===== src/rtl/uart_rx.sv =====
// UART receiver: 8N1 deserializer with a small receive FIFO.
// Ports: clk, rst_n (sync, active-high), rx_i serial in;
//   rx_data_o/rx_valid_o/rx_ready_i FIFO head handshake;
//   frame_err_o, overrun_o one-cycle pulses; busy_o, fifo_count_o status.
module uart_rx #(
  parameter int CLKS_PER_BIT = 868,
  parameter int FIFO_DEPTH   = 4
) (
  input  logic                          clk,
  input  logic                          rst_n,
  input  logic                          rx_i,
  output logic [7:0]                    rx_data_o,
  output logic                          rx_valid_o,
  input  logic                          rx_ready_i,
  output logic                          frame_err_o,
  output logic                          overrun_o,
  output logic                          busy_o,
  output logic [$clog2(FIFO_DEPTH):0]   fifo_count_o
);

  localparam int AW = $clog2(FIFO_DEPTH);
  localparam int CW = AW + 1;
  localparam logic [15:0] HALF_M1 = 16'(CLKS_PER_BIT / 2 - 1);
  localparam logic [15:0] FULL_M1 = 16'(CLKS_PER_BIT - 1);

  typedef enum logic [1:0] {
    IDLE,
    START,
    DATA,
    STOP
  } state_e;

  state_e         state_q, state_d;
  logic [15:0]    cnt_q, cnt_d;
  logic [2:0]     bit_q, bit_d;
  logic [7:0]     shift_q, shift_d;
  logic           armed_q, armed_d;
  logic [1:0]     sync_q;
  logic           frame_err_q;
  logic           overrun_q;
  logic           rx_s;
  logic           push;
  logic           ferr;

  logic [7:0]     mem_q [FIFO_DEPTH];
  logic [AW-1:0]  wr_ptr_q;
  logic [AW-1:0]  rd_ptr_q;
  logic [CW-1:0]  count_q;
  logic           full;
  logic           pop;
  logic           wr_en;
  logic           ovr;

  assign rx_s = sync_q[1];

  always_ff @(posedge clk) begin
    if (rst_n) begin
      sync_q <= 2'b11;
    end else begin
      sync_q <= {sync_q[0], rx_i};
    end
  end

  // armed_q blocks a new start after a framing error until the
  // line has been seen high, so a held break is not re-received.
  always_comb begin
    state_d = state_q;
    cnt_d   = cnt_q;
    bit_d   = bit_q;
    shift_d = shift_q;
    armed_d = armed_q;
    push    = 1'b0;
    ferr    = 1'b0;
    unique case (state_q)
      IDLE: begin
        cnt_d = '0;
        if (rx_s) begin
          armed_d = 1'b1;
        end else if (armed_q) begin
          state_d = START;
        end
      end
      START: begin
        if (cnt_q == HALF_M1) begin
          cnt_d   = '0;
          bit_d   = '0;
          state_d = rx_s ? IDLE : DATA;
        end else begin
          cnt_d = cnt_q + 16'd1;
        end
      end
      DATA: begin
        if (cnt_q == FULL_M1) begin
          cnt_d   = '0;
          shift_d = {rx_s, shift_q[7:1]};
          bit_d   = bit_q + 3'd1;
          if (bit_q == 3'd7) begin
            state_d = STOP;
          end
        end else begin
          cnt_d = cnt_q + 16'd1;
        end
      end
      STOP: begin
        if (cnt_q == FULL_M1) begin
          cnt_d   = '0;
          state_d = IDLE;
          if (rx_s) begin
            push = 1'b1;
          end else begin
            ferr    = 1'b1;
            armed_d = 1'b0;
          end
        end else begin
          cnt_d = cnt_q + 16'd1;
        end
      end
      default: state_d = IDLE;
    endcase
  end

  always_ff @(posedge clk) begin
    if (rst_n) begin
      state_q <= IDLE;
      cnt_q   <= '0;
      bit_q   <= '0;
      shift_q <= '0;
      armed_q <= 1'b1;
    end else begin
      state_q <= state_d;
      cnt_q   <= cnt_d;
      bit_q   <= bit_d;
      shift_q <= shift_d;
      armed_q <= armed_d;
    end
  end

  assign full       = (count_q == CW'(FIFO_DEPTH));
  assign rx_valid_o = (count_q != '0);
  assign pop        = rx_valid_o & rx_ready_i;
  // A same-cycle pop frees a slot, so a full FIFO still accepts.
  assign wr_en      = push & (~full | pop);
  assign ovr        = push & full & ~pop;

  always_ff @(posedge clk) begin
    if (rst_n) begin
      for (int i = 0; i < FIFO_DEPTH; i++) begin
        mem_q[i] <= '0;
      end
      wr_ptr_q    <= '0;
      rd_ptr_q    <= '0;
      count_q     <= '0;
      frame_err_q <= 1'b0;
      overrun_q   <= 1'b0;
    end else begin
      if (wr_en) begin
        mem_q[wr_ptr_q] <= shift_q;
        wr_ptr_q        <= wr_ptr_q + AW'(1);
      end
      if (pop) begin
        rd_ptr_q <= rd_ptr_q + AW'(1);
      end
      count_q     <= count_q + CW'(wr_en) - CW'(pop);
      frame_err_q <= ferr;
      overrun_q   <= ovr;
    end
  end

  assign rx_data_o    = mem_q[rd_ptr_q];
  assign frame_err_o  = frame_err_q;
  assign overrun_o    = overrun_q;
  assign busy_o       = (state_q != IDLE);
  assign fifo_count_o = count_q;

endmodule


===== config.mk =====
export PLATFORM = asap7
export DESIGN_NAME = uart_rx
export DESIGN_NICKNAME = d
export VERILOG_FILES = /design/src/rtl/uart_rx.sv
export SDC_FILE = /design/constraint.sdc
export NUM_CORES = 1
export LEC_CHECK = 0
export BUFFER_PORTS_ARGS = -buffer_cell BUFx2_ASAP7_75t_R
export CAP_MARGIN = 15
export CORE_MARGIN = 1.2
export CORE_UTILIZATION = 54
export CORNER = TC
export DETAILED_ROUTE_END_ITERATION = 7
export PLACE_DENSITY_LB_ADDON = 0.12
export SLEW_MARGIN = 20
export SYNTH_ARGS = -nofsm -noshare
export SYNTH_HDL_FRONTEND = slang
export SYNTH_SLANG_ARGS = --single-unit

===== constraint.sdc =====
# times in ps, capacitances in fF
create_clock -name clk -period 1090 [get_ports clk]
set_input_delay 0 -clock clk [delete_from_list [all_inputs] [get_ports clk]]
set_output_delay 0 -clock clk [all_outputs]
set_load 0.5 [all_outputs]

==> results of run 1 <==
## cell families after synthesis
kind of cell | synth area share, %
DFF | 41.4
and+or+nand+nor | 23.3
xor gates and xnor gates | 2.73
buffers and inverters | 8.11
adders and majority gates | 0.386
AOI/OAI and AO/OA | 24.1
## layer usage
layer	up-vias	wire [um]
M2	1906	399
M6	0	0
M3	126	425
M4	15	58
M5	0	15
M1	1425	-
M7	-	0
## state kept, by name (all words and copies together) (netlist names), named ones only
signal and cells:
armed_q 1, bit_q 3, cnt_q 16, fifo_count_o 3, frame_err_o 1, mem_q 32, overrun_o 1, rd_ptr_q 2
shift_q 8, state_q 2, sync_q 2, wr_ptr_q 2
## synth_stat cells (all sizes together)
cell	count	share of area, %
AOI211	8	2.6
OA31	1	0.41
XOR2	6	1.8
DFFHQN	75	41
OAI21	6	1.3
AND3	16	2.6
AO32	2	0.44
OA21	10	1.9
OR3	8	1.3
BUF	21	3.3
AND2	15	2.6
AND4	6	1.2
NAND2	35	5.8
NOR3	4	2.0
OR5	3	0.66
FA	1	0.39
OA211	41	9.0
XNOR2	3	0.91
AOI221	1	0.39
NOR2	13	2.2
NAND3	1	0.30
INV	58	4.8
OR4	10	1.9
AND5	3	0.99
AOI21	2	0.44
AO21	45	7.4
OR2	11	1.8
## area by class of cell
type,count,area share [%]
clock buffer,14,2.88
timing repair buffer,30,3.90
multi-input combinational,251,46.7
sequential,75,38.2
clock inverter,2,0.255
inverter,58,4.43
tap,72,3.67
## path summary, 6_finish.rpt
path	from	end	slack, ps	cells after the start
min reg2reg	sync_q[0]	sync_q[1]	45	1
min	rst_n	sync_q[0]	5	4
max reg2reg	state_q[1]	fifo_count_o[2]	686	10
max	state_q[1]	fifo_count_o[2]	686	10
## report_power, final
group	internal, mW	switching [mW]	total, mW
clock	0.0275	0.0285	0.0560
combinational	0.0153	0.0149	0.0302
sequential	0.0861	0.00433	0.0904
total	0.129	0.0477	0.177
## stage by stage
step	setup slack [ps]	util (%)	total power [mW]	instances	instance area (um^2)
floorplan	728	-	0.119	405	52.9
global placement	697	57.4	0.124	477	54.8
detailed placement	691	57.4	0.124	477	54.8
CTS	689	59.8	0.177	501	57.2
global route	676	59.9	0.182	502	57.2
finish	686	59.9	0.177	502	57.2
## what timing repair did
item	CTS	global route
hold buffers	8	1
endpoints found under the hold margin	15	1
setup buffers	0	0
## critical path: stages, from the launching register on
cell	delay [ps]
DFFHQNx1	84
OR3x1	42
AO21x1	27
OR4x1	39
BUFx3	47
NOR2x1	22
OAI21x1	15
FAx1	25
XNOR2x2	41
XNOR2x2	28
AND2x2	19
==> impl_metrics.tcl, run 1 <==
set metrics [dict create \
    avgViaCountPerCell 6.92 \
    synthesis.area_um2 52.9 \
    hold_slack_ps 4.99 \
    drtAntennaViolNets 0 \
    cp-start-kind "flop" \
    ys_seq_area_share_pct 41.4 \
    tns_ps 0 \
    die_height_um 12.3 \
    p_per_area_mw_per_mm2 3090 \
    synth_seq_cells 75 \
    layout_common_cells "DFFHQNx1, INVx1, AO21x1, OA211x2, BUFx2" \
    arrival_ps 458 \
    syn-num-nets 410 \
    crit_required_ps 1145 \
    cts-htree-levels 3 \
    rsz0062_at_grt "false" \
    clkSlewWorstSetupHoldPaths_ps 37 \
    syn_inst 405 \
    m2_usage_pct 17.3 \
    start_util_pct 55.3 \
    rows 36 \
    cts-resized-gates 0 \
    n_fill_cell 492 \
    clk_path_buf_depth 2 \
    hpwl_um 592 \
    routed-via-count 3472 \
    drv_slew 0 \
    grt_usage_pct 7.44 \
    grt_pass1_wl_mm 1.46 \
    drc_errors 0 \
    area_delta_synth_final_pct 8.27 \
    setup_violations 0 \
    grt_util_m4_pct 2.60 \
    p_leak_nw 53.6 \
    ys_warn_count 1 \
    post-route-period-util_pct 37.1 \
    gr-total-overflow 0 \
    ys_types 32 \
    layout_commonest_cell "DFFHQNx1" \
    hold_viol_final 0 \
    relSlewSlack_pct 42.1 \
    hold_path.class "in -> reg" \
    outcome "finished clean" \
    cts-root-buf "BUFx2" \
    seq_area_um2 21.9 \
    wl_um 898 \
    grt.m3_usage_pct 14.4 \
    cap_violations 0 \
    wl_per_cell_um 1.79 \
    first_global_vias 3234 \
    dr.pass1.iters 3 \
    cts_buffers 9 \
    diodes 0 \
    min_period_ps 404 \
    finalNetCount 430 \
    tightestPinTransition_ps 185 \
    crit_fanout 30 \
    fp.dieW_um 12.3 \
    grt_max_degree 33 \
    peakVddDrop_mv 1.04 \
    drive_above_1_share_pct 31.9 \
    cts_tree "done" \
    port_buffers 18 \
    cts_num_sinks 75 \
    fmax_mhz 2480 \
    finClkSkew_ps 6.49 \
    drt_iter0_drc 69 \
    ios 19 \
    multi_input_area_um2 26.7 \
    dieArea_um2 151 \
    cp-end-kind "flop" \
    synth_area_per_cell_um2 0.131 \
    crit_type "reg -> reg" \
    insertion_delay_ps 66 \
    core_um2 95.5 \
    grt_busiest_layer "M2" \
    place_congestion 0.526 \
]
Note: power is estimated with default switching activity, not from simulation.
==> run 2, diff against run 1 <==
==> constraint.sdc (replaced) <==
# times in ps, capacitances in fF
create_clock -name clk -period 348 [get_ports clk]
set_input_delay 0 -clock clk [delete_from_list [all_inputs] [get_ports clk]]
set_output_delay 0 -clock clk [all_outputs]
set_load 0.5 [all_outputs]
==> impl_metrics.tcl, run 2 (synthesized netlist as in run 1, its figures left out) <==
set metrics [dict create \
    crit_required_ps 399 \
    top_regs "mem_q (32), cnt_q (16), shift_q (8)" \
    drt_iter0_drc 89 \
    largest_register_ffs 32 \
    post-route-period-util_pct 95.5 \
    outcome "finished clean" \
    largest-register "mem_q" \
    clk_path_buf_depth 2 \
    grt_util_m4_pct 1.75 \
    cts_num_sinks 75 \
    ios 19 \
    avgViaCountPerCell 6.85 \
    cts_buffers 9 \
    layout_common_cells "DFFHQNx1, INVx1, AO21x1, OA211x2, BUFx2" \
    dieArea_um2 151 \
    hold_path.class "in -> reg" \
    core_um2 95.5 \
    hold_slack_ps 12.0 \
    drv_slew 0 \
    die_height_um 12.3 \
    cts-htree-levels 3 \
    fmax_mhz 3010 \
    setup_violations 0 \
    relSlewSlack_pct 59.7 \
    first_global_vias 3405 \
    diodes 0 \
    crit_path_top_delay_cell "DFFHQNx1" \
    p_leak_nw 58.3 \
    cts-root-buf "BUFx2" \
    m2_usage_pct 19.8 \
    layout_commonest_cell "DFFHQNx1" \
    grt.m3_usage_pct 14.9 \
    grt_usage_pct 7.96 \
    n_fill_cell 515 \
    min_period_ps 332 \
    routed-via-count 3625 \
    grt_max_degree 34 \
    clkSlewWorstSetupHoldPaths_ps 39 \
    cp-start-kind "flop" \
    slowest_delay_ps 70 \
    wl_per_cell_um 1.77 \
    area_delta_synth_final_pct 12.2 \
    p_per_area_mw_per_mm2 9030 \
    final_cells 529 \
    finalNetCount 457 \
    crit_type "reg -> reg" \
    insertion_delay_ps 64 \
    drc_errors 0 \
    tightestPinTransition_ps 129 \
    port_buffers 18 \
    place_congestion 0.535 \
    fin_util_pct 62.1 \
    rsz0062_at_grt "false" \
    path_cells "INVx1 > OR4x1 > OR4x1 > AND2x2 > OAI21x1 > FAx1 > XNOR2x2 > XNOR2x2 > AND2x2" \
    peakVddDrop_mv 2.77 \
    wl_um 935 \
    cap_violations 0 \
    cts-resized-gates 0 \
    drive_above_1_share_pct 35.9 \
    gr-total-overflow 0 \
    power.total_mw 0.536 \
    hpwl_um 619 \
    hold_viol_final 0 \
    cp-end-kind "flop" \
    detailed_place.area_um2 57.1 \
    finClkSkew_ps 6.03 \
    fp.dieW_um 12.3 \
    rows 36 \
    arrival_ps 384 \
    dr.pass1.iters 2 \
    crit_fanout 4 \
    cts_tree "done" \
    postLayoutCellArea_um2 59.3 \
    drtAntennaViolNets 0 \
    post-cts-setup-buffers 0 \
    start_util_pct 55.3 \
    grt_busiest_layer "M2" \
    grt_pass1_wl_mm 1.57 \
    dp_cells 503 \
]
==> run 2: area by class of cell <==
type | instances | area (um^2) | share of cell area [%]
multi-input combinational | 251 | 26.7 | 45.0
sequential | 75 | 21.9 | 36.9
timing repair buffer | 57 | 4.64 | 7.82
inverter | 58 | 2.54 | 4.28
tap | 72 | 2.10 | 3.54
clock buffer | 13 | 1.25 | 2.11
clock inverter | 3 | 0.219 | 0.369
==> run 2: per-stage QoR <==
stage	TNS [ps]	setup WS (ps)
after floorplan	-11.9	-11.9
after global placement	0	20.7
after detailed placement	0	17.4
after CTS	0	14.8
after global routing	0	5.29
final	0	15.7
==> run 2: report_power, final <==
group | switching [mW] | leakage [nW] | total [mW] | internal (mW)
logic | 0.0562 | 40.2 | 0.111 | 0.0547
clock network | 0.0886 | 1.66 | 0.150 | 0.0613
registers | 0.00543 | 16.4 | 0.275 | 0.270
total | 0.150 | 58.3 | 0.536 | 0.386
==> run 2: per-layer routing <==
layer	part of all wire [%]	vias to the layer above	routed length [um]
M1	-	1479	-
M2	44	1980	415
M3	47	147	436
M4	6.8	19	64
M5	1.9	0	18
M6	0	0	0
M7	0	-	0
==> run 2: worst max-delay path, delay by kind of cell (launching register included) <==
family,cells,cell delay (ps)
fa+ha+maj,1,20
simple gates,4,141
buf+inv,1,13
flops,1,70
compound gates,1,17
xor+xnor,2,58
==> run 2: final timing paths <==
check | start | to | slack, ps | depth (start not counted)
max | cnt_q[4] | fifo_count_o[2] | 16 | 9
min | rst_n | mem_q[3][7] | 12 | 5
max reg2reg | cnt_q[4] | fifo_count_o[2] | 16 | 9
min reg2reg | sync_q[0] | sync_q[1] | 46 | 1
==> run 2: timing repair <==
action	4_1_cts	5_1_grt
setup endpoints to repair	0	0
hold buffers	9	1
hold endpoints to repair	19	1
==> run 3, diff against run 2 <==
--- a/config.mk
+++ b/config.mk
@@ -8,7 +8,7 @@
 export BUFFER_PORTS_ARGS = -buffer_cell BUFx2_ASAP7_75t_R
 export CAP_MARGIN = 15
 export CORE_MARGIN = 1.2
-export CORE_UTILIZATION = 54
+export CORE_UTILIZATION = 55
 export CORNER = TC
 export DETAILED_ROUTE_END_ITERATION = 7
 export PLACE_DENSITY_LB_ADDON = 0.12
==> impl_metrics.tcl, run 3 (synthesized netlist as in run 1, its figures left out) <==
set metrics [dict create \
    n_fill_cell 479 \
    fmax_mhz 3010 \
    tightestPinTransition_ps 108 \
    start_util_pct 57.6 \
    grt_usage_pct 7.73 \
    finClkSkew_ps 5.94 \
    peakVddDrop_mv 3.36 \
    cp-start-kind "flop" \
    port_buffers 18 \
    cts_buffers 9 \
    top_regs "mem_q (32), cnt_q (16), shift_q (8)" \
    core_um2 91.9 \
    wl_per_cell_um 1.76 \
    arrival_ps 386 \
    die_height_um 12.2 \
    hold_path.class "in -> reg" \
    rows 35 \
    p_leak_nw 59.5 \
    routed-via-count 3627 \
    hold_viol_final 0 \
    min_period_ps 332 \
    hpwl_um 638 \
    cts-htree-levels 3 \
    ios 19 \
    dr.pass1.iters 4 \
    gr-total-overflow 0 \
    setup_violations 0 \
    insertion_delay_ps 65 \
    outcome "finished clean" \
    cap_violations 0 \
    layout_commonest_cell "DFFHQNx1" \
    drtAntennaViolNets 0 \
    drv_slew 0 \
    grt_max_degree 33 \
    dieArea_um2 149 \
    area_delta_synth_final_pct 13.5 \
    relSlewSlack_pct 66.3 \
    drc_errors 0 \
    tns_ps 0 \
    drt_iter0_drc 78 \
    cts_num_sinks 75 \
    diodes 0 \
    holdBufCountCts 10 \
    clk_path_buf_depth 2 \
    first_global_vias 3354 \
    largest-register "mem_q" \
    largest_register_ffs 32 \
    grt_pass1_wl_mm 1.52 \
    cts_tree "done" \
    layout_common_cells "DFFHQNx1, INVx1, AO21x1, OA211x2, BUFx2" \
    wl_um 927 \
    crit_required_ps 402 \
    cts-root-buf "BUFx2" \
    crit_type "reg -> reg" \
    avgViaCountPerCell 6.88 \
    hold_slack_ps 2.78 \
    post-cts-setup-buffers 0 \
    cp-end-kind "flop" \
    finalNetCount 457 \
    crit_fanout 4 \
    drive_above_1_share_pct 35.9 \
    cts-resized-gates 0 \
    p_per_area_mw_per_mm2 9920 \
    clkSlewWorstSetupHoldPaths_ps 39 \
    rsz0062_at_grt "false" \
    post-route-period-util_pct 95.4 \
    fp.dieW_um 12.2 \
    place_congestion 0.540 \
]
-- run 3: cell count changes in the layout (fill, tap and decap cells not counted), sizes merged --
cell,before,now
INV,61,60
BUF,70,71
-- run 3: area by class of cell --
class	instances	area [um^2]	area share, %
inverters	58	2.54	4.23
multi-input cells	251	26.7	44.5
repair buffers	57	4.58	7.63
clock buffers	14	2.06	3.43
well taps	70	2.04	3.40
clock inverters	2	0.190	0.316
flip-flops and latches	75	21.9	36.5
-- run 3: critical path, cell delays in order, from the launching register on --
cell      delay, ps
DFFHQNx1         71
INVx1            12
OR4x1            45
OR4x1            47
AND2x2           30
OAI21x1          17
FAx1             21
XNOR2x2          30
XNOR2x2          28
AND2x2           19
-- run 3: worst paths after layout --
kind,from,endpoint,slack [ps],depth (start not counted)
worst max-delay path,cnt_q[4],fifo_count_o[2],16,9
worst min-delay path,rst_n,sync_q[1],3,5
worst max register to register,cnt_q[4],fifo_count_o[2],16,9
worst min register to register,sync_q[0],sync_q[1],44,1
-- run 3: per-stage QoR --
step	power [mW]	util, %	cells	setup WS [ps]	area (um^2)
5_1_grt	0.608	65.3	527	8.75	60.0
3_5_place_dp	0.394	62.1	501	19.6	57.0
3_3_place_gp	0.394	62.1	501	23.3	57.0
2_1_floorplan	0.373	-	405	-11.9	52.9
4_1_cts	0.595	65.3	527	16.6	60.0
6_report	0.595	65.3	527	15.9	60.0
-- run 3: where the power goes --
| part | total [mW] | internal (mW) | switching [mW] |
|---|---|---|---|
| sequential | 0.278 | 0.269 | 0.00817 |
| combinational | 0.107 | 0.0534 | 0.0533 |
| clock | 0.211 | 0.115 | 0.0956 |
-- run 3: per-layer routing --
layer / GRT usage, % / wire [um] / part of all wire (%) / vias to the layer above
M7: 0 / 0 / 0 / -
M6: 0 / 0 / 0 / 0
M5: 2.41 / 16 / 1.7 / 0
M4: 1.81 / 75 / 8.1 / 15
M3: 15.3 / 449 / 48 / 166
M2: 18.1 / 386 / 42 / 1967
M1: - / - / - / 1479
